`src/rtl/pulse_period_meter_pkg.sv`:
```
// Shared definitions for the pulse period meter: meter state encoding and the
// default counter width, both common with the rate divider.
package pulse_period_meter_pkg;

  // Counter / period width; matches the rate divider load width.
  localparam int unsigned WIDTH_DEFAULT = 28;

  typedef enum logic [1:0] {
    IDLE       = 2'd0,
    WAIT_FIRST = 2'd1,
    MEASURE    = 2'd2
  } state_e;

endpackage : pulse_period_meter_pkg

```
`src/rtl/pulse_period_meter_edge_detect.sv`:
```
// Rising-edge detector for the tick stream.
// Ports:
//   clk_i    - system clock
//   rst_ni   - asynchronous active-low reset
//   pulse_i  - tick stream, synchronous to clk_i
//   rise_c_o - combinational: pulse_i high now, low on the previous cycle
module pulse_period_meter_edge_detect (
  input  logic clk_i,
  input  logic rst_ni,
  input  logic pulse_i,
  output logic rise_c_o
);

  logic pulse_q;

  // Previous-cycle copy of the pulse, updated in every meter state.
  always_ff @(posedge clk_i or negedge rst_ni) begin
    if (!rst_ni) begin
      pulse_q <= 1'b0;
    end else begin
      pulse_q <= pulse_i;
    end
  end

  assign rise_c_o = pulse_i & ~pulse_q;

endmodule : pulse_period_meter_edge_detect

```
`src/rtl/pulse_period_meter.sv`:
```
// Measures the clock-cycle spacing between consecutive rising edges of a tick
// stream and presents each period through a valid/ack handshake.
// Ports:
//   clock      - system clock
//   Clear_b    - asynchronous active-low reset
//   Enable     - measurement enable; low forces IDLE and clears the counter
//   pulse      - tick stream, synchronous to clock
//   ack        - consumer acknowledges the current result
//   ClearFlags - synchronous clear of overflow and missed
//   period     - last measured period in clock cycles
//   valid      - period holds an unacknowledged result
//   measuring  - high while in MEASURE
//   overflow   - sticky: counter saturated without an edge
//   missed     - sticky: a result was overwritten before ack
module pulse_period_meter
  import pulse_period_meter_pkg::*;
#(
  parameter int unsigned WIDTH = WIDTH_DEFAULT
) (
  input  logic             clock,
  input  logic             Clear_b,
  input  logic             Enable,
  input  logic             pulse,
  input  logic             ack,
  input  logic             ClearFlags,
  output logic [WIDTH-1:0] period,
  output logic             valid,
  output logic             measuring,
  output logic             overflow,
  output logic             missed
);

  localparam logic [WIDTH-1:0] CNT_MAX = '1;

  state_e           state_q, state_d;
  logic [WIDTH-1:0] cnt_q, cnt_d;
  logic [WIDTH-1:0] period_q, period_d;
  logic             valid_q, valid_d;
  logic             measuring_q, measuring_d;
  logic             overflow_q, overflow_d;
  logic             missed_q, missed_d;
  logic             rise_c;

  pulse_period_meter_edge_detect u_edge (
    .clk_i    (clock),
    .rst_ni   (Clear_b),
    .pulse_i  (pulse),
    .rise_c_o (rise_c)
  );

  // State and result registers.
  always_ff @(posedge clock or negedge Clear_b) begin
    if (!Clear_b) begin
      state_q     <= IDLE;
      cnt_q       <= '0;
      period_q    <= '0;
      valid_q     <= 1'b0;
      measuring_q <= 1'b0;
      overflow_q  <= 1'b0;
      missed_q    <= 1'b0;
    end else begin
      state_q     <= state_d;
      cnt_q       <= cnt_d;
      period_q    <= period_d;
      valid_q     <= valid_d;
      measuring_q <= measuring_d;
      overflow_q  <= overflow_d;
      missed_q    <= missed_d;
    end
  end

  // Next-state, counter, handshake and flag logic. Flag clears are applied
  // before the state case so that a same-cycle set overrides them.
  always_comb begin
    state_d    = state_q;
    cnt_d      = cnt_q;
    period_d   = period_q;
    valid_d    = valid_q;
    overflow_d = overflow_q;
    missed_d   = missed_q;

    if (valid_q && ack) begin
      valid_d = 1'b0;
    end

    if (ClearFlags) begin
      overflow_d = 1'b0;
      missed_d   = 1'b0;
    end

    if (!Enable) begin
      state_d = IDLE;
      cnt_d   = '0;
    end else begin
      case (state_q)
        IDLE: begin
          state_d = WAIT_FIRST;
        end
        WAIT_FIRST: begin
          if (rise_c) begin
            state_d = MEASURE;
            cnt_d   = WIDTH'(1);
          end
        end
        MEASURE: begin
          if (rise_c) begin
            period_d = cnt_q;
            valid_d  = 1'b1;
            cnt_d    = WIDTH'(1);
            // An ack in the same cycle consumes the old result, so no miss.
            if (valid_q && !ack) begin
              missed_d = 1'b1;
            end
          end else if (cnt_q == CNT_MAX) begin
            overflow_d = 1'b1;
            state_d    = WAIT_FIRST;
            cnt_d      = '0;
          end else begin
            cnt_d = cnt_q + WIDTH'(1);
          end
        end
        default: begin
          state_d = IDLE;
          cnt_d   = '0;
        end
      endcase
    end

    measuring_d = (state_d == MEASURE);
  end

  assign period    = period_q;
  assign valid     = valid_q;
  assign measuring = measuring_q;
  assign overflow  = overflow_q;
  assign missed    = missed_q;

endmodule : pulse_period_meter

```
`config.mk`:
```
export PLATFORM = ihp-sg13g2
export DESIGN_NAME = pulse_period_meter
export DESIGN_NICKNAME = d
export VERILOG_FILES = /design/src/rtl/pulse_period_meter_pkg.sv /design/src/rtl/pulse_period_meter_edge_detect.sv /design/src/rtl/pulse_period_meter.sv
export SDC_FILE = /design/constraint.sdc
export NUM_CORES = 1
export LEC_CHECK = 0
export BUFFER_PORTS_ARGS = -buffer_cell sg13g2_buf_2
export CAP_MARGIN = 20
export CORE_MARGIN = 25
export CORE_UTILIZATION = 40
export DETAILED_ROUTE_END_ITERATION = 7
export PLACE_DENSITY = 0.59
export SETUP_SLACK_MARGIN = 0.2
export SYNTH_ARGS = -nofsm -noshare
export SYNTH_HDL_FRONTEND = slang
export SYNTH_SLANG_ARGS = --single-unit
```
`constraint.sdc`:
```
create_clock -name clock -period 2.6 [get_ports clock]
set_clock_uncertainty 0.1 [all_clocks]
set_input_delay 0.13 -clock clock [delete_from_list [all_inputs] [get_ports clock]]
set_output_delay 0.13 -clock clock [all_outputs]
set_load 0.1 [all_outputs]
```
==> results of run 1 <==
## state kept, by name (all words and copies together) (netlist names)
signal          flops
cnt_q              28
period             28
measuring           1
missed              1
overflow            1
state_q             1
u_edge.pulse_q      1
valid               1
## logic make-up (layout without fill, tap and decap cells)
logic type,count (synthesis),in the layout
simple gates,99,99
flops,62,62
compound gates,59,59
mux,29,29
buf+inv,21,93
xor+xnor,4,4
## cells in the final DEF (no fill, tap or decap), types with 2 or more instances in the layout
| cell type | synthesis | routed |
|---|---|---|
| a21o_1 | 4 | 4 |
| a21oi_1 | 19 | 19 |
| a22oi_1 | 2 | 2 |
| and2_1 | 7 | 7 |
| buf_1 | 11 | 25 |
| buf_2 | 2 | 37 |
| buf_8 | 1 | 16 |
| dfrbpq_1 | 62 | 62 |
| dlygate4sd3_1 | 0 | 5 |
| inv_1 | 7 | 9 |
| mux2_1 | 28 | 28 |
| nand2_1 | 26 | 26 |
| nand2b_1 | 6 | 6 |
| nand3_1 | 19 | 19 |
| nand3b_1 | 3 | 3 |
| nand4_1 | 7 | 7 |
| nor2_1 | 10 | 10 |
| nor2b_1 | 3 | 3 |
| nor3_1 | 6 | 6 |
| nor4_1 | 3 | 3 |
| o21ai_1 | 34 | 34 |
| or2_1 | 3 | 3 |
| or4_1 | 3 | 3 |
| xor2_1 | 3 | 3 |
## metrics by stage
stage                     area, um2  instances
after floorplan                5230        274
after global placement         5630        322
after detailed placement       5630        322
after CTS                      6110        346
after global routing           6110        346
final                          6110        346
## power by group
| group | internal (uW) | switching, uW |
|---|---|---|
| Sequential | 1300 | 4.74 |
| Combinational | 23.7 | 51.0 |
| Clock | 465 | 260 |
## area by class of cell
type / instances / area, um2
fill: 734 / 6360
sequential: 62 / 3040
multi-input combinational: 191 / 2040
timing repair buffer: 67 / 599
clock buffer: 17 / 392
inverter: 7 / 38.1
clock inverter: 2 / 10.9
## layer usage
layer   up-vias  global-route usage [%]  wire length (um)
Metal1     1166                       -                 -
Metal3        7                    7.91              4030
Metal5        -                       0                 0
Metal4        0                       0                44
Metal2      971                    11.8              4830
## worst paths after layout
path,start,end,slack [ns],cells after the start
worst min register to register,overflow,overflow,0.20,2
worst max register to register,cnt_q[0],cnt_q[16],0.67,6
min in group asynchronous,Clear_b,cnt_q[26],0.31,2
worst min-delay path,pulse,u_edge.pulse_q,0.17,2
max in group asynchronous,Clear_b,period[17],1.36,5
worst max-delay path,cnt_q[0],cnt_q[16],0.67,6
## worst max-delay path, cell delays in order (launching register included)
cell and delay [ns]:
dfrbpq_1 0.24, nand3_1 0.26, nor4_2 0.39, buf_1 0.24, nand3_1 0.28, or4_1 0.23, nand4_1 0.05
## what timing repair did
action,4_1_cts,5_1_grt
hold buffers,5,0
hold endpoints to repair,9,0
setup buffers,0,0
==> reports/qor.yml, run 1 <==
status: "complete, but fails checks"
violations: "fanout limit"
die-height_um: 164
fp-row-count: 29
drtIter0Drc: 123
post_cts_resized: 0
ir_worst_vdd_uv: 5010
fin_nets: 352
yosysSeqAreaShare_pct: 58.0
clockBufferDepth: 2
h-tree-depth: 4
post-place-ws_ns: 0.743
syn_to_final_growth_pct: 16.8
drv_fanout: 1
cts_tree: "done"
grt_pass1_vias: 2262
synth_area_leaders: "dfrbpq_1 (58%), mux2_1 (9.7%), o21ai_1 (5.9%)"
cts_sinks: 62
cp.arrival_ns: 2.03
yosysMostFrequentCell: "dfrbpq_1"
worst_slack_ns: 0.675
path_clk_slew_ns: 0.03
hold-worst-slack_ns: 0.169
insertedDiodeCount: 0
gp_congestion: 0.498
crit_type: "reg2reg"
grt_pass1_wl_um: 14200
ioPinCount: 38
cts_made_buffers: 17
synth_comb_area_leader: "simple AND/OR/NAND/NOR gates"
maxCapViolations: 0
ys_ff_latch: 62
synthesis.area_mm2: 0.00523
period_share_pct: 74.0
via_per_inst: 6.20
cp-end-kind: "flip-flop"
power.leakage_uw: 0.427
route.detailed.drc: 0
synth.area.mux_share_pct: 10.1
vias: 2144
cts-root-buf: "buf_4"
synth-compound-area-share_pct: 10.6
track_usage_pct: 4.83
yosysTopAreaCellShare_pct: 58.0
synth-xor-area-share_pct: 1.11
wl_per_cell_um: 25.7
insertion_delay_ns: 0.33
wl_um: 8910
dr.pass1.iters: 4
yosysWarnings: 1
final_max_slew_viol_count: 0
syn_avg_cell_area_um2: 19.1
final_util_pct: 49.0
synth-main-ff-cell: "dfrbpq_1"
fmax_mhz: 519
io_buffers: 37
die_x_um: 164
die-area_mm2: 0.0270
setup.worst_path.start_class: "flip-flop"
synthTopCellsByCount: "dfrbpq_1 (62), o21ai_1 (34), mux2_1 (28)"
antenna_found_initial: 0
setup_viol_count_final: 0
grt_max_degree: 17
core_area_mm2: 0.0125
setup-tns-final_ns: 0
synth_cell_types: 28
drive_above_1_share_pct: 16.5
total_power_uw: 2100
syn_inst: 274
slew_headroom_pct: 81.2
overflow: 0
required_ns: 2.71
min_period_ns: 1.93
worst_pin_slew_ns: 0.472
finalHoldViolCount: 0
initial_utilization_pct: 42.0
yosys.area_share.simple_pct: 17.2
power_density_mw_per_mm2: 344
synth_nets: 280
drtAntennaViolNets: 0
hold_path.class: "in2reg"
crit_fanout: 8
dpl.hpwl_um: 6440
grt_setup_unrepaired: "no"
tap_cells: 0
yosysTopAreaCell: "dfrbpq_1"
(Power assumes the default switching activity.)
==> inputs of run 2 (changes only) <==
- clock period: 2.6 -> 1.8 ns (I/O delays scaled with it)
==> reports/qor.yml, run 2 (same netlist as run 1, synthesis figures left out) <==
cts-root-buf: "buf_4"  # unchanged
fin_nets: 360  # was 352
slew_headroom_pct: 87.8  # was 81.2%
wirelength_metal2_um: 4990  # was 4830 um
min_period_ns: 1.52  # was 1.93 ns
clockBufferDepth: 2  # unchanged
cts_made_buffers: 17  # unchanged
fmax_mhz: 659  # was 519 MHz
insertion_delay_ns: 0.34  # was 0.33 ns
finalNonFillerCells: 367  # was 346
placed_cells: 327  # was 322
antenna_found_initial: 0  # unchanged
cts_sinks: 62  # unchanged
grt_setup_unrepaired: "no"  # unchanged
core_area_mm2: 0.0125  # unchanged
final_cell_mix: "dfrbpq_1 (61), buf_2 (42), buf_1 (41)"  # was dfrbpq_1 (62), buf_2 (37), o21ai_1 (34)
route.detailed.drc: 0  # unchanged
setup_viol_count_final: 0  # unchanged
cp-end-kind: "flip-flop"  # unchanged
multi_input_area_mm2: 0.00205  # was 0.00204 mm2
drv_fanout: 1  # unchanged
dpl_cell_area_mm2: 0.00568  # was 0.00563 mm2
final_max_slew_viol_count: 0  # unchanged
wl_um: 9140  # was 8910 um
violations: "fanout limit"  # unchanged
grt_max_degree: 17  # unchanged
worst_pin_slew_ns: 0.305  # was 0.472 ns
finalHoldViolCount: 0  # unchanged
wl_metal3_um: 3950  # was 4030 um
crit_fanout: 7  # was 8
initial_utilization_pct: 42.0  # unchanged
overflow: 0  # unchanged
design_area_mm2: 0.00629  # was 0.00611 mm2
setup.worst_path.start_class: "flip-flop"  # unchanged
die_x_um: 164  # unchanged
ir_worst_vdd_uv: 3470  # was 5010 uV
required_ns: 1.92  # was 2.71 ns
dr.pass1.iters: 4  # unchanged
drtAntennaViolNets: 0  # unchanged
period_share_pct: 84.3  # was 74.0%
grt_pass1_wl_um: 14900  # was 14200 um
drtIter0Drc: 124  # was 123
grt_pass1_vias: 2314  # was 2262
drive_above_1_share_pct: 18.0  # was 16.5%
gp_congestion: 0.497  # was 0.498
final_common_cell: "dfrbpq_1"  # unchanged
via_per_inst: 6.19  # was 6.20
hold_path.class: "in2reg"  # unchanged
insertedDiodeCount: 0  # unchanged
tap_cells: 0  # unchanged
ioPinCount: 38  # unchanged
maxCapViolations: 0  # unchanged
power.leakage_uw: 0.422  # was 0.427 uW
vias: 2273  # was 2144
syn_to_final_growth_pct: 20.1  # was 16.8%
wl_per_cell_um: 24.9  # was 25.7 um
power_density_mw_per_mm2: 502  # was 344 mW/mm2
io_buffers: 37  # unchanged
cts_tree: "done"  # unchanged
path_clk_slew_ns: 0.03  # about the same
crit_type: "reg2reg"  # unchanged
die-height_um: 164  # unchanged
dpl.hpwl_um: 6630  # was 6440 um
regArea_mm2: 0.00304  # about the same
status: "complete, but fails checks"  # unchanged
dr_wl_metal4_um: 194  # was 44 um
cp.arrival_ns: 1.63  # was 2.03 ns
n_fill_cell: 709  # was 734
setup-tns-final_ns: 0  # unchanged
die-area_mm2: 0.0270  # unchanged
h-tree-depth: 4  # unchanged
fp-row-count: 29  # unchanged
track_usage_pct: 4.95  # was 4.83%
==> run 2: changes by cell type in the layout (fill, tap and decap cells not counted) <==
cell,previous run,this run
buf_1,25,41
buf_2,37,42
nand2_1,26,24
nand2_2,0,2
dfrbpq_1,62,61
dfrbpq_2,0,1
nor2_1,10,9
nor2_2,0,1
==> run 2: critical path, stage by stage, from the launching register on <==
cell	delay [ns]
dfrbpq_1	0.24
nand4_1	0.18
nor4_2	0.20
buf_2	0.14
buf_1	0.10
nand4_1	0.17
mux2_1	0.17
a21o_1	0.10
==> run 2: layer usage <==
| layer | track usage [%] | part of all wire (%) |
|---|---|---|
| Metal2 | 12.9 | 55 |
| Metal3 | 7.52 | 43 |
| Metal4 | 0 | 2.1 |
| Metal5 | 0 | 0 |
==> run 2: what timing repair did <==
action / in CTS / in global routing
hold buffers: 5 / 0
gates resized for setup: 0 / 4
hold endpoints to repair: 11 / 0
setup buffers: 0 / 3
endpoints found under the setup margin: 0 / 13
==> run 2: final timing paths <==
kind                       startpoint              to  slack, ns  cells after the start
setup / recovery             cnt_q[5]       cnt_q[21]       0.28                      7
hold / removal                  pulse  u_edge.pulse_q       0.13                      2
setup reg to reg             cnt_q[5]       cnt_q[21]       0.28                      7
hold reg to reg              overflow        overflow       0.19                      2
max in group asynchronous     Clear_b        cnt_q[5]       0.80                      4
min in group asynchronous     Clear_b          missed       0.26                      2
==> run 2: per-stage QoR <==
stage	util (%)	power, uW	setup WS (ns)	hold WS (ns)
finish	50.4	3150	0.283	0.128
global route	50.4	3260	0.199	0.0858
CTS	50.2	3180	0.256	0.112
detailed placement	45.5	2010	0.262	0.0975
global placement	45.5	2010	0.306	0.0933
floorplan	-	1960	0.359	0.0222
==> run 2: layout make-up <==
type	count	share of cell area, %
clock buffers	30	7.73
clock inverters	2	0.173
inverters	7	0.606
multi-input cells	191	32.6
flip-flops and latches	62	48.3
repair buffers	75	10.6
==> run 2: where the power goes <==
group	switching (uW)	internal, uW	total, uW
Sequential	6.93	1880	1880
Clock	408	753	1160
Combinational	74.0	35.7	110
Total	489	2660	3150
==> inputs of run 3 (changes only) <==
- ABC_AREA: not set -> 1
- clock period: 1.8 -> 1.4 ns (I/O delays scaled with it)
==> reports/qor.yml, run 3 <==
regArea_mm2: 0.00304  # about the same
crit_fanout: 6  # was 7
die_x_um: 161  # was 164 um
power.leakage_uw: 0.359  # was 0.422 uW
h-tree-depth: 4  # unchanged
setup_viol_count_final: 19  # was 0
worst_slack_ns: -0.267  # was 0.283 ns
fmax_mhz: 600  # was 659 MHz
wl_um: 9060  # was 9140 um
synth_cell_types: 22  # was 28
syn_inst: 284  # was 274
power_density_mw_per_mm2: 722  # was 502 mW/mm2
dr.pass1.iters: 4  # unchanged
grt_max_degree: 17  # unchanged
core_area_mm2: 0.0116  # was 0.0125 mm2
track_usage_pct: 5.00  # was 4.95%
n_fill_cell: 622  # was 709
slew_headroom_pct: 90.8  # was 87.8%
cts_sinks: 62  # unchanged
hold_path.class: "in2reg"  # unchanged
drv_fanout: 1  # unchanged
insertion_delay_ns: 0.33  # was 0.34 ns
cp.arrival_ns: 1.78  # was 1.63 ns
crit_chain: "nand3_1 -> nor2_1 -> nand3_1 -> nor3_2 -> nand4_1 -> nor3_2 -> nand3_1 -> nor3_2 -> buf_8 -> inv_4 -> nor2_2 -> nor2_2 -> nor2_2"  # was nand4_1 -> nor4_2 -> buf_2 -> buf_1 -> nand4_1 -> mux2_1 -> a21o_1
drtAntennaViolNets: 0  # unchanged
worst_pin_slew_ns: 0.230  # was 0.305 ns
cp_slowest_stage_delay_ns: 0.19  # was 0.24 ns
setup.worst_path.start_class: "flip-flop"  # unchanged
violations: "fanout limit, setup timing"  # was fanout limit
wl_per_cell_um: 21.1  # was 24.9 um
cts_made_buffers: 17  # unchanged
synth_nets: 290  # was 280
yosysTopAreaCellShare_pct: 62.1  # was 58.0%
grt_pass1_wl_um: 14400  # was 14900 um
synth-main-ff-cell: "dfrbpq_1"  # unchanged
hold-worst-slack_ns: 0.109  # was 0.128 ns
yosysWarnings: 1  # unchanged
final_util_pct: 56.8  # was 50.4%
cts-root-buf: "buf_4"  # unchanged
grt_pass1_vias: 2394  # was 2314
ys_ff_latch: 62  # unchanged
antenna_found_initial: 0  # unchanged
route.detailed.drc: 0  # unchanged
fp-row-count: 28  # was 29
maxCapViolations: 0  # unchanged
min_period_ns: 1.67  # was 1.52 ns
syn_avg_cell_area_um2: 17.2  # was 19.1 um2
min_from: "pulse"  # unchanged
path_clk_slew_ns: 0.03  # about the same
ir_worst_vdd_uv: 5300  # was 3470 uV
period_share_pct: 119  # was 84.3%
dpl.hpwl_um: 6620  # was 6630 um
r2r_cells: 13  # was 7
crit_type: "reg2reg"  # unchanged
r2r-start: "cnt_q[2]"  # was cnt_q[5]
yosysSeqAreaShare_pct: 62.1  # was 58.0%
yosysMostFrequentCell: "dfrbpq_1"  # unchanged
io_buffers: 37  # unchanged
insertedDiodeCount: 0  # unchanged
fin_nets: 424  # was 360
tap_cells: 0  # unchanged
final_cell_mix: "buf_1 (70), dfrbpq_1 (58), buf_2 (53)"  # was dfrbpq_1 (61), buf_2 (42), buf_1 (41)
gp_congestion: 0.488  # was 0.497
syn_to_final_growth_pct: 34.9  # was 20.1%
cp_slowest_cell: "dfrbpq_2"  # was dfrbpq_1
overflow: 0  # unchanged
hold_depth: 2  # unchanged
setup-tns-final_ns: -3.24  # was 0 ns
status: "complete, but fails checks"  # unchanged
finalNonFillerCells: 429  # was 367
synthTopCellsByCount: "dfrbpq_1 (62), nor2_1 (48), inv_1 (36)"  # was dfrbpq_1 (62), o21ai_1 (34), mux2_1 (28)
cp-end-kind: "flip-flop"  # unchanged
placed_cells: 375  # was 327
synth_area_leaders: "dfrbpq_1 (62%), nor2_1 (7.1%), a21oi_1 (5.2%)"  # was dfrbpq_1 (58%), mux2_1 (9.7%), o21ai_1 (5.9%)
die-height_um: 161  # was 164 um
vias: 2265  # was 2273
synthesis.area_mm2: 0.00489  # was 0.00523 mm2
ioPinCount: 38  # unchanged
via_per_inst: 5.28  # was 6.19
grt_setup_unrepaired: "yes"  # was no
die-area_mm2: 0.0258  # was 0.0270 mm2
final_max_slew_viol_count: 0  # unchanged
initial_utilization_pct: 42.1  # was 42.0%
drtIter0Drc: 129  # was 124
clockBufferDepth: 2  # unchanged
required_ns: 1.52  # was 1.92 ns
worstSetupStartpoint: "cnt_q[2]"  # was cnt_q[5]
multi_input_area_mm2: 0.00176  # was 0.00205 mm2
yosysTopAreaCell: "dfrbpq_1"  # unchanged
drive_above_1_share_pct: 30.8  # was 18.0%
final_common_cell: "buf_1"  # was dfrbpq_1
finalHoldViolCount: 0  # unchanged
cts_tree: "done"  # unchanged
post-place-ws_ns: -0.300  # was 0.262 ns
run 3: kinds of logic after synthesis:
group | Yosys count | synth area share (%)
AOI/OAI and AO/OA | 46 | 8.56
buffers and inverters | 44 | 5.34
DFF | 62 | 62.1
muxes | 7 | 2.63
and+or+nand+nor | 125 | 21.4
run 3: final timing paths:
path	endpoint	slack [ns]
min reg2reg	overflow	0.19
max	cnt_q[25]	-0.27
max in group asynchronous	period[4]	0.52
min	u_edge.pulse_q	0.11
max reg2reg	cnt_q[25]	-0.27
min in group asynchronous	period[10]	0.25
run 3: report_power, final:
group	total (uW)	switching [uW]	internal, uW
registers	2610	38.1	2570
logic	679	541	138
clock network	1480	531	952
total	4770	1110	3660
run 3: stage by stage:
stage / total power, uW / area [um2]
CTS: 4800 / 6430
detailed placement: 3290 / 5680
global placement: 3290 / 5680
floorplan: 3130 / 4960
finish: 4770 / 6600
global route: 4930 / 6600
run 3: area by class of cell:
class                   count  area share, %
inverters                  37           3.33
flip-flops and latches     62           46.1
multi-input cells         178           26.6
clock buffers              28           7.14
repair buffers            122           16.7
clock inverters             2          0.165
run 3: layer usage:
layer	track usage, %	wire, um
Metal5	0	0
Metal4	0	76
Metal3	8.12	3980
Metal2	12.3	5000
run 3: worst max-delay path: cells and delay by family (launching register included):
family        cells  cell delay [ns]
flops             1             0.19
simple gates     11             1.12
buf+inv           2             0.15
run 3: timing repair:
action,in CTS,in global routing
gates resized for setup,22,31
setup buffers,12,7
hold buffers,5,0
endpoints found under the setup margin,38,43
pin swaps,5,11
endpoints found under the hold margin,9,0
